<file path="src/rtl/ex_mem_stage.sv">
// ex_mem_stage: EX/MEM pipeline register with result select, store lane alignment and EX->ID forwarding; define MUL_2CYCLE_EN for a 2-cycle multiply
module ex_mem_stage #(
    parameter int XLEN = 32,
    parameter int REGW = 5
) (
    input  logic            clk,
    input  logic            rst,
    input  logic            in_valid,
    output logic            in_ready,
    input  logic            flush,
    input  logic [XLEN-1:0] alu_out,
    input  logic [XLEN-1:0] mul_out,
    input  logic [XLEN-1:0] pc_plus4,
    input  logic [1:0]      sel,
    input  logic [REGW-1:0] rd,
    input  logic            rd_wen,
    input  logic            mem_read,
    input  logic            mem_write,
    input  logic [2:0]      funct3,
    input  logic [XLEN-1:0] store_data,
    output logic            out_valid,
    input  logic            out_ready,
    output logic [XLEN-1:0] ex_result,
    output logic [REGW-1:0] ex_rd,
    output logic            ex_wen,
    output logic            ex_mem_read,
    output logic            ex_mem_write,
    output logic [2:0]      ex_funct3,
    output logic [XLEN-1:0] mem_wdata,
    output logic [3:0]      mem_web,
    output logic            misalign,
    output logic            fwd_valid,
    output logic [REGW-1:0] fwd_rd,
    output logic [XLEN-1:0] fwd_data
);
    logic            free, accept, mis;
    logic [1:0]      a, f;
    logic [3:0]      web;
    logic [XLEN-1:0] res, wdata, mul_res;

    assign free   = !out_valid | out_ready;
    assign accept = in_valid & in_ready & !flush;
    assign a      = alu_out[1:0];
    assign f      = funct3[1:0];

`ifdef MUL_2CYCLE_EN
    typedef enum logic {IDLE, WAIT} state_t;
    state_t          state, state_n;
    logic [XLEN-1:0] mul_q;
    logic            start;

    assign mul_res = (state == WAIT) ? mul_q : mul_out;

    // Multiply FSM: IDLE captures a new multiply and stalls upstream; WAIT retires it on load or flush
    always_comb begin
        state_n  = state;
        start    = 1'b0;
        in_ready = flush | free;
        if (state == IDLE) begin
            if (in_valid & (sel == 2'b01) & !flush) begin
                start    = 1'b1;
                in_ready = 1'b0;
                state_n  = WAIT;
            end
        end else if (flush | (in_valid & free)) begin
            state_n = IDLE;
        end
    end

    // FSM state and captured multiplier result
    always_ff @(posedge clk) begin
        if (rst) begin
            state <= IDLE;
            mul_q <= '0;
        end else begin
            state <= state_n;
            if (start) mul_q <= mul_out;
        end
    end
`else
    assign mul_res  = mul_out;
    assign in_ready = flush | free;
`endif

    // Result select, store lane replication/strobes and misalignment detection
    always_comb begin
        res   = (sel == 2'b01) ? mul_res : (sel == 2'b10) ? pc_plus4 : alu_out;
        mis   = (mem_read | mem_write) &
                ((f == 2'b11) | ((f == 2'b01) & a[0]) | ((f == 2'b10) & (a != 2'b00)));
        web   = (!mem_write | mis) ? 4'b0000 :
                (f == 2'b00) ? (4'b0001 << a) :
                (f == 2'b01) ? (a[1] ? 4'b1100 : 4'b0011) : 4'b1111;
        wdata = (f == 2'b00) ? {(XLEN/8){store_data[7:0]}} :
                (f == 2'b01) ? {(XLEN/16){store_data[15:0]}} : store_data;
    end

    // Output register: loads the accepted payload or a bubble whenever free, otherwise holds
    always_ff @(posedge clk) begin
        if (rst) begin
            out_valid    <= 1'b0;
            ex_result    <= '0;
            ex_rd        <= '0;
            ex_wen       <= 1'b0;
            ex_mem_read  <= 1'b0;
            ex_mem_write <= 1'b0;
            ex_funct3    <= '0;
            mem_wdata    <= '0;
            mem_web      <= '0;
            misalign     <= 1'b0;
        end else if (free) begin
            out_valid    <= accept;
            ex_result    <= res;
            ex_rd        <= rd;
            ex_wen       <= accept & rd_wen & (rd != '0);
            ex_mem_read  <= accept & mem_read;
            ex_mem_write <= accept & mem_write;
            ex_funct3    <= funct3;
            mem_wdata    <= wdata;
            mem_web      <= accept ? web : 4'b0000;
            misalign     <= accept & mis;
        end
    end

    assign fwd_valid = out_valid & ex_wen & !ex_mem_read;
    assign fwd_rd    = ex_rd;
    assign fwd_data  = ex_result;
endmodule
</file>
<file path="config.mk">
export PLATFORM = asap7
export DESIGN_NAME = ex_mem_stage
export DESIGN_NICKNAME = d
export VERILOG_FILES = /design/src/rtl/ex_mem_stage.sv
export SDC_FILE = /design/constraint.sdc
export NUM_CORES = 1
export LEC_CHECK = 0
export BUFFER_PORTS_ARGS = -buffer_cell BUFx2_ASAP7_75t_R
export CAP_MARGIN = 30
export CORE_ASPECT_RATIO = 1.25
export CORE_MARGIN = 2.5
export CORE_UTILIZATION = 45
export CORNER = BC
export CTS_CLUSTER_DIAMETER = 10
export DETAILED_ROUTE_END_ITERATION = 8
export GPL_ROUTABILITY_DRIVEN = 0
export PLACE_DENSITY = 0.8
export SETUP_SLACK_MARGIN = 15.0
export SLEW_MARGIN = 25
export SYNTH_ARGS = -nofsm -noshare
export SYNTH_HDL_FRONTEND = slang
export SYNTH_SLANG_ARGS = --single-unit
export TNS_END_PERCENT = 50
</file>
<file path="constraint.sdc">
# times in ps, capacitances in fF
create_clock -name clk -period 190 [get_ports clk]
set_input_delay 57 -clock clk [delete_from_list [all_inputs] [get_ports clk]]
set_output_delay 57 -clock clk [all_outputs]
set_load 5 [all_outputs]
</file>
==> out/results.ini, run 1 <==
[sta]
max_freq_mhz = 5120
post-route-period-util = 1.03
rsz0062_at_grt = true
setup_viol = 1
report.final.slew_viol_count = 0
worstMarginPinSlew_ps = 75.3
holdWs_ps = 33.3
relSlewSlack = 0.765
fin_skew_ps = 2.04
period_needed_ps = 195
fin_setup_tns_ps = -5.26
finalHoldViolCount = 0
setup_ws_ps = -5.26

[routing]
avgRoutedWirePerCell_um = 2.27
dr_wl_m4_um = 353
drtAntennaViolNets = 0
drt-initial-drc-count = 220
drt-m2-wl_um = 709
drtPass1Iterations = 3
wl_m3_um = 941
drc = 0
vias = 6418
wirelength_um = 2240
viasPerCell = 6.51

[cts]
root_buffer = BUFx4
clkTransAtPathRegs_ps = 21
clock_path_buffers = 2
cts_buffers = 9
postCtsHoldBufs = 0
clkSinkCount = 81
cts_tree = built
insertion_delay_ps = 47
h-tree-depth = 3

[finish]
fin_util = 0.617
final_cell_mix = BUFx2 (147), INVx1 (118), BUFx3 (118)
layout-drive-gt1-share = 0.488
final_area_sq_um = 96.0
nets = 1025
num-fill-cells = 837
num_antenna_cells = 0
syn_to_final_growth_pct = 32.3
final_common_cell = BUFx2

[synthesis]
ys.flop_type = DFFHQNx1
synth_top_area_frac = 0.326
synth.avg_cell_area_sq_um = 0.110
async_flop_share = 0
yosysSeqAreaShare = 0.326
ys_ff_latch = 81
synthCells = 662
synth_area_leaders = DFFHQNx1 (33%), OA211x2 (9.0%), AO21x1 (8.8%)
synth_area_sq_um = 72.6
synth_cell_types = 24
yosysWarnings = 1
synth_area_leader_cell = DFFHQNx1
synth_nets = 808

[floorplanning]
fp.coreArea_sq_um = 155
die_h_um = 19.2
die_w_um = 16.4
std_cell_rows = 51
die_area_sq_um = 314
initial_core_util = 0.467
pin_count = 266

[run]
max_cap_violations = 0

[pwr]
p_leak_nw = 57.8
powerDensity_nw_per_um2 = 18300
vdd_drop_max_uv = 9470

[setup_path]
cp-end-kind = primary output
rr_startpoint = out_valid
crit_type = reg2out
rr_worst_depth = 5
rr_endpoint = mem_wdata[21]
cp-start-kind = register
r2r_setup_slack_ps = 21
cp.required_ps = 133
critical_path.max_fanout = 3
cp_data_arrival_time_ps = 138

[worst_hold_path]
min_path_type = in2reg
min_to = ex_wen
holdPathStages = 3
min-delay-start = rd_wen

[grt]
grt_max_degree = 41
grt_use_total = 0.0818
grt_pass1_vias = 5987
grt_pass1_wl_um = 3230
grt_overflow = 0

[status]
outcome = finished with violations
violations = setup timing

[place]
hpwl_um = 1840
place_area_sq_um = 91.1
portBuffers = 265

Yosys cell counts (2+ instances only):
library cell	number
OA211x2	56
AO22x1	2
NAND2x1	48
DFFHQNx1	81
BUFx2	79
OR3x1	41
INVx1	126
OA21x2	35
NOR2x1	33
AND2x2	14
BUFx3	4
OAI22x1	4
AO221x1	8
AO21x1	73
AOI211x1	8
OAI21x1	31
AND3x1	4
OR2x2	9
state kept, by name, indices dropped and copies added (netlist names):
signal        cells
misalign          1
ex_wen            1
ex_result        32
mem_web           4
ex_rd             5
out_valid         1
ex_mem_read       1
mem_wdata        32
ex_mem_write      1
ex_funct3         3
final cells by class:
cell class | count | area, sq um | share of cell area
Tap cell | 102 | 2.97 | 0.0310
Clock buffer | 10 | 0.991 | 0.0103
Inverter | 126 | 5.63 | 0.0587
Timing Repair Buffer | 291 | 25.0 | 0.261
Clock inverter | 6 | 0.525 | 0.00547
Multi-Input combinational cell | 370 | 37.2 | 0.388
Sequential cell | 81 | 23.6 | 0.246
logic make-up after synthesis:
group | count (synthesis) | share of synthesized area
buffers and inverters | 211 | 0.164
DFF | 81 | 0.326
xor gates and xnor gates | 1 | 0.00221
AOI/OAI and AO/OA | 218 | 0.326
and+or+nand+nor | 151 | 0.183
per-stage QoR:
| stage | cells | total power, mW | worst slack (ps) |
|---|---|---|---|
| global placement | 966 | 1.35 | 1.72 |
| detailed placement | 966 | 1.35 | -1.22 |
| floorplan | 662 | 1.18 | 15.0 |
| finish | 986 | 1.76 | -5.26 |
| CTS | 986 | 1.75 | -6.87 |
| global route | 986 | 1.81 | -10.0 |
repair_timing:
item / CTS / global route
resized for setup: 99 / 61
pin swaps: 1 / 0
setup buffers: 4 / 0
setup endpoints to repair: 95 / 153
where the power goes:
| part | total, mW | switching (mW) | internal (mW) |
|---|---|---|---|
| combinational | 0.655 | 0.345 | 0.310 |
| clock | 0.387 | 0.245 | 0.141 |
| sequential | 0.718 | 0.0242 | 0.693 |
worst max-delay path by stage:
stage                    from       endpoint  slack, ps  depth (start not counted)
floorplan              sel[0]  ex_result[21]         15                          7
detailed placement  out_ready  mem_wdata[21]         -1                          5
global route        out_valid      fwd_valid        -10                          3
CTS                 out_valid      fwd_valid         -7                          3
global placement    out_ready  mem_wdata[23]          2                          5
finish              out_valid      fwd_valid         -5                          3
metal layers:
layer / GRT usage / vias up / share of wire
M6: 0 / 0 / 0
M1: - / 2568 / -
M4: 0.0557 / 155 / 0.16
M7: 0 / - / 0
M5: 0.0544 / 2 / 0.10
M3: 0.147 / 489 / 0.42
M2: 0.150 / 3204 / 0.32
critical path: stages (launching register included):
cell and delay, ps:
DFFHQNx1 44, INVx1 12, AND3x1 18, BUFx3 17
Power figures use the tool's default switching activity.
==> inputs of run 2 (changes only) <==
==> constraint.sdc (replaced) <==
# times in ps, capacitances in fF
create_clock -name clk -period 204 [get_ports clk]
set_input_delay 61.2 -clock clk [delete_from_list [all_inputs] [get_ports clk]]
set_output_delay 61.2 -clock clk [all_outputs]
set_load 5 [all_outputs]
==> out/results.ini, run 2 (synthesis gave the netlist of run 1 again) <==
[setup_path]
cp-start-kind = register
critical_path.max_fanout = 3  ; unchanged
cp_data_arrival_time_ps = 142  ; +3 ps
slowest_delay_ps = 45  ; about the same
crit_type = reg2out
startpoint = out_valid
critPathTopFamily = flip-flops
crit_chain = INVx1 -> AND3x1 -> BUFx3
cp.required_ps = 143  ; +10 ps
rr_startpoint = out_valid
r2r_setup_slack_ps = 25  ; +4 ps
cp-end-kind = primary output
crit_buf_inv = 2  ; unchanged
slowest_stage = DFFHQNx1

[cts]
root_buffer = BUFx4
clock_path_buffers = 2  ; unchanged
clkTransAtPathRegs_ps = 23  ; +2 ps
cts_tree = built
clkSinkCount = 81  ; unchanged
insertion_delay_ps = 49  ; +2 ps
cts_buffers = 9  ; unchanged
h-tree-depth = 3  ; unchanged

[routing]
wirelength_um = 2240  ; about the same
drtPass1Iterations = 4  ; +1
viasPerCell = 6.48  ; -0.48%
drtAntennaViolNets = 0  ; unchanged
drt-initial-drc-count = 247  ; +12%
vias = 6374  ; -0.69%
avgRoutedWirePerCell_um = 2.27  ; +0.29%
drc = 0  ; unchanged

[finish]
regArea_sq_um = 23.6  ; unchanged
final_cell_mix = BUFx2 (225), INVx1 (125), DFFHQNx1 (81)
num_antenna_cells = 0  ; unchanged
syn_to_final_growth_pct = 30.5
top_regs = ex_result: 32 flops, mem_wdata: 32 flops, ex_rd: 5 flops
nets = 1023  ; -0.20%
layout-drive-gt1-share = 0.477  ; -0.0102
final_common_cell = BUFx2
multi_input_area_sq_um = 37.0  ; -0.39%
num-fill-cells = 888  ; +6.1%

[sta]
rsz0062_at_grt = true
finalHoldViolCount = 0  ; unchanged
worstMarginPinSlew_ps = 84.2  ; +8.84 ps
relSlewSlack = 0.737  ; -0.0276
setup_viol = 0  ; -1
period_needed_ps = 203
holdWs_ps = 35.2  ; +1.86 ps
report.final.slew_viol_count = 0  ; unchanged
post-route-period-util = 0.994
max_freq_mhz = 4930
fin_skew_ps = 3.92  ; +1.88 ps

[floorplanning]
initial_core_util = 0.467  ; unchanged
std_cell_rows = 51  ; unchanged
die_area_sq_um = 314  ; unchanged
pin_count = 266  ; unchanged
fp.coreArea_sq_um = 155  ; unchanged
die_w_um = 16.4  ; unchanged
die_h_um = 19.2  ; unchanged

[pwr]
p_leak_nw = 54.9  ; -5.0%
vdd_drop_max_uv = 10500  ; +11%
power_mw = 1.76  ; -0.18%
powerDensity_nw_per_um2 = 18500  ; +1.1%

[worst_hold_path]
min_path_type = in2reg
min-delay-start = mem_read

[grt]
grt_pass1_vias = 5949  ; -0.63%
grt_overflow = 0  ; unchanged
grt_max_degree = 40  ; -2.4%
grt_use_total = 0.0834  ; +0.00160
grt_pass1_wl_um = 3300  ; +2.0%

[run]
max_cap_violations = 0  ; unchanged

[place]
hpwl_um = 1890  ; +2.6%
portBuffers = 265  ; unchanged

[status]
outcome = finished clean

-- run 2: layout make-up --
type | count | area share
multi-input cells | 370 | 0.391
flip-flops and latches | 81 | 0.249
repair buffers | 289 | 0.238
inverters | 126 | 0.0584
well taps | 102 | 0.0314
clock buffers | 11 | 0.0189
clock inverters | 5 | 0.0128
-- run 2: worst min-delay path, cell delays in order --
cell    delay [ps]
BUFx2           11
AO22x1          13
AND2x2          13
-- run 2: timing repair --
| item | CTS | global route |
|---|---|---|
| pin swaps | 0 | 1 |
| setup buffers | 1 | 1 |
| hold buffers | 0 | 0 |
| setup endpoints to repair | 3 | 40 |
| resized for setup | 1 | 39 |
-- run 2: per-layer routing --
layer  share of wire  wire [um]  track usage  up-vias
M5              0.10        234       0.0512        0
M1                 -          -            -     2564
M7                 0          0            0        -
M2              0.32        720        0.154     3187
M4              0.17        377       0.0644      145
M6                 0          0            0        0
M3              0.41        906        0.146      478
-- run 2: worst paths after layout --
kind	end	cells after the start
hold reg to reg	mem_web[1]	1
setup reg to reg	mem_wdata[21]	5
hold / removal	ex_mem_read	3
setup / recovery	fwd_valid	3
-- run 2: metrics by stage --
stage / TNS (ps) / setup WS, ps / util / instance area (sq um) / instances
after floorplan: 0 / 23.8 / - / 72.6 / 662
after global placement: 0 / 19.1 / 0.585 / 90.9 / 966
after detailed placement: 0 / 18.0 / 0.585 / 90.9 / 966
after CTS: 0 / 0.280 / 0.605 / 94.0 / 983
after global routing: -3.39 / -3.39 / 0.609 / 94.7 / 984
final: 0 / 1.13 / 0.609 / 94.7 / 984
-- run 2: power by group --
group          switching, mW  total, mW  leakage [nW]  internal (mW)
combinational          0.315      0.574          39.9          0.259
sequential            0.0215      0.667          13.0          0.645
clock                  0.255      0.515          2.07          0.260
==> inputs of run 3 (changes only) <==
==> constraint.sdc (replaced) <==
# times in ps, capacitances in fF
create_clock -name clk -period 220 [get_ports clk]
set_input_delay 66 -clock clk [delete_from_list [all_inputs] [get_ports clk]]
set_output_delay 66 -clock clk [all_outputs]
set_load 5 [all_outputs]
==> out/results.ini, run 3 (synthesis gave the netlist of run 1 again) <==
[routing]
avgRoutedWirePerCell_um = 2.21  ; -2.6%
drtAntennaViolNets = 0  ; unchanged
viasPerCell = 6.36  ; -1.8%
drc = 0  ; unchanged
wirelength_um = 2170  ; -3.2%
vias = 6221  ; -2.4%
drtPass1Iterations = 3  ; -1
drt-initial-drc-count = 172  ; -30%

[sta]
finalHoldViolCount = 0  ; unchanged
max_freq_mhz = 4850
rsz0062_at_grt = true
report.final.slew_viol_count = 0  ; unchanged
post-route-period-util = 0.937
holdWs_ps = 35.7  ; +0.554 ps
setup_viol = 0  ; unchanged
worstMarginPinSlew_ps = 63.5  ; -20.7 ps
fin_skew_ps = 3.09  ; -0.829 ps
relSlewSlack = 0.802  ; +0.0646
fin_setup_tns_ps = 0  ; unchanged
period_needed_ps = 206

[setup_path]
cp_data_arrival_time_ps = 140  ; -2 ps
critical_path.max_fanout = 3  ; unchanged
cp.required_ps = 154  ; +11 ps
slowest_stage = DFFHQNx1
rr_worst_depth = 5  ; unchanged
cp-end-kind = primary output
crit_buf_inv = 2  ; unchanged
cp-start-kind = register
crit_chain = INVx1 -> AND3x1 -> BUFx3
slowest_delay_ps = 44  ; about the same
crit_type = reg2out
critPathTopFamily = flip-flops
path_depth = 3  ; unchanged

[floorplanning]
die_h_um = 19.2  ; unchanged
initial_core_util = 0.467  ; unchanged
fp.coreArea_sq_um = 155  ; unchanged
std_cell_rows = 51  ; unchanged
die_area_sq_um = 314  ; unchanged
die_w_um = 16.4  ; unchanged
pin_count = 266  ; unchanged

[cts]
root_buffer = BUFx4
clkSinkCount = 81  ; unchanged
clkTransAtPathRegs_ps = 21  ; -2 ps
postCtsHoldBufs = 0  ; unchanged
clock_path_buffers = 2  ; unchanged
cts_buffers = 9  ; unchanged
h-tree-depth = 3  ; unchanged
insertion_delay_ps = 48  ; about the same
cts_tree = built

[finish]
syn_to_final_growth_pct = 28.1
final_cells = 978  ; -0.61%
final_common_cell = BUFx2
fin_util = 0.598  ; -0.0114
layout-drive-gt1-share = 0.473  ; -0.00472
num_antenna_cells = 0  ; unchanged
nets = 1017  ; -0.59%
top_regs = ex_result: 32 flops, mem_wdata: 32 flops, ex_rd: 5 flops
final_cell_mix = BUFx2 (263), INVx1 (126), DFFHQNx1 (81)

[status]
outcome = finished clean

[grt]
grt_use_total = 0.0804  ; -0.00304
grt_overflow = 0  ; unchanged
grt_max_degree = 41  ; +2.5%
grt_pass1_vias = 5843  ; -1.8%
grt_pass1_wl_um = 3170  ; -3.9%

[worst_hold_path]
holdPathStages = 1  ; -2
min_path_type = reg2reg

[pwr]
p_leak_nw = 52.9  ; -3.6%
powerDensity_nw_per_um2 = 16600  ; -10%
power_mw = 1.55  ; -12%
vdd_drop_max_uv = 10300  ; -1.8%

[place]
portBuffers = 265  ; unchanged
dp.cells = 961  ; -0.52%
hpwl_um = 1810  ; -4.1%

[run]
max_cap_violations = 0  ; unchanged

==> run 3: repair_timing <==
| item | 4_1_cts | 5_1_grt |
|---|---|---|
| gates resized for setup | 1 | 0 |
| setup endpoints to repair | 2 | 2 |
| pin swaps | 0 | 0 |
| setup buffers | 1 | 0 |
| cloned | 0 | 0 |
==> run 3: path summary, 6_finish.rpt <==
kind                    from       endpoint  slack, ps
setup / recovery   out_valid      fwd_valid         14
hold / removal    mem_web[0]     mem_web[0]         36
setup reg to reg   out_valid  mem_wdata[18]         39
hold reg to reg   mem_web[0]     mem_web[0]         36
==> run 3: power by group <==
group          leakage (nW)  internal, mW  total, mW  switching [mW]
Clock                  1.63         0.188      0.411           0.223
Sequential             13.0         0.598      0.618          0.0195
Combinational          38.4         0.229      0.518           0.289
Total                  52.9          1.01       1.55           0.532
==> run 3: final cells by class <==
| class | count | area, sq um |
|---|---|---|
| multi-input combinational | 370 | 37.0 |
| inverter | 126 | 5.51 |
| clock inverter | 5 | 0.919 |
| tap | 102 | 2.97 |
| sequential | 81 | 23.6 |
| fill | 866 | 62.5 |
| clock buffer | 11 | 1.47 |
| timing repair buffer | 283 | 21.4 |
==> run 3: stage by stage <==
step	cell area [sq um]	setup WS, ps
2_1_floorplan	72.6	35.0
3_3_place_gp	90.4	21.5
6_report	92.9	13.9
4_1_cts	92.9	12.1
5_1_grt	92.9	7.18
3_5_place_dp	90.4	20.5
==> run 3: routing by layer <==
layer	vias to the layer above	track usage	wire length, um
M3	453	0.139	856
M4	144	0.0609	383
M1	2552	-	-
M6	0	0	0
M7	-	0	0
M5	2	0.0524	231
M2	3070	0.149	694
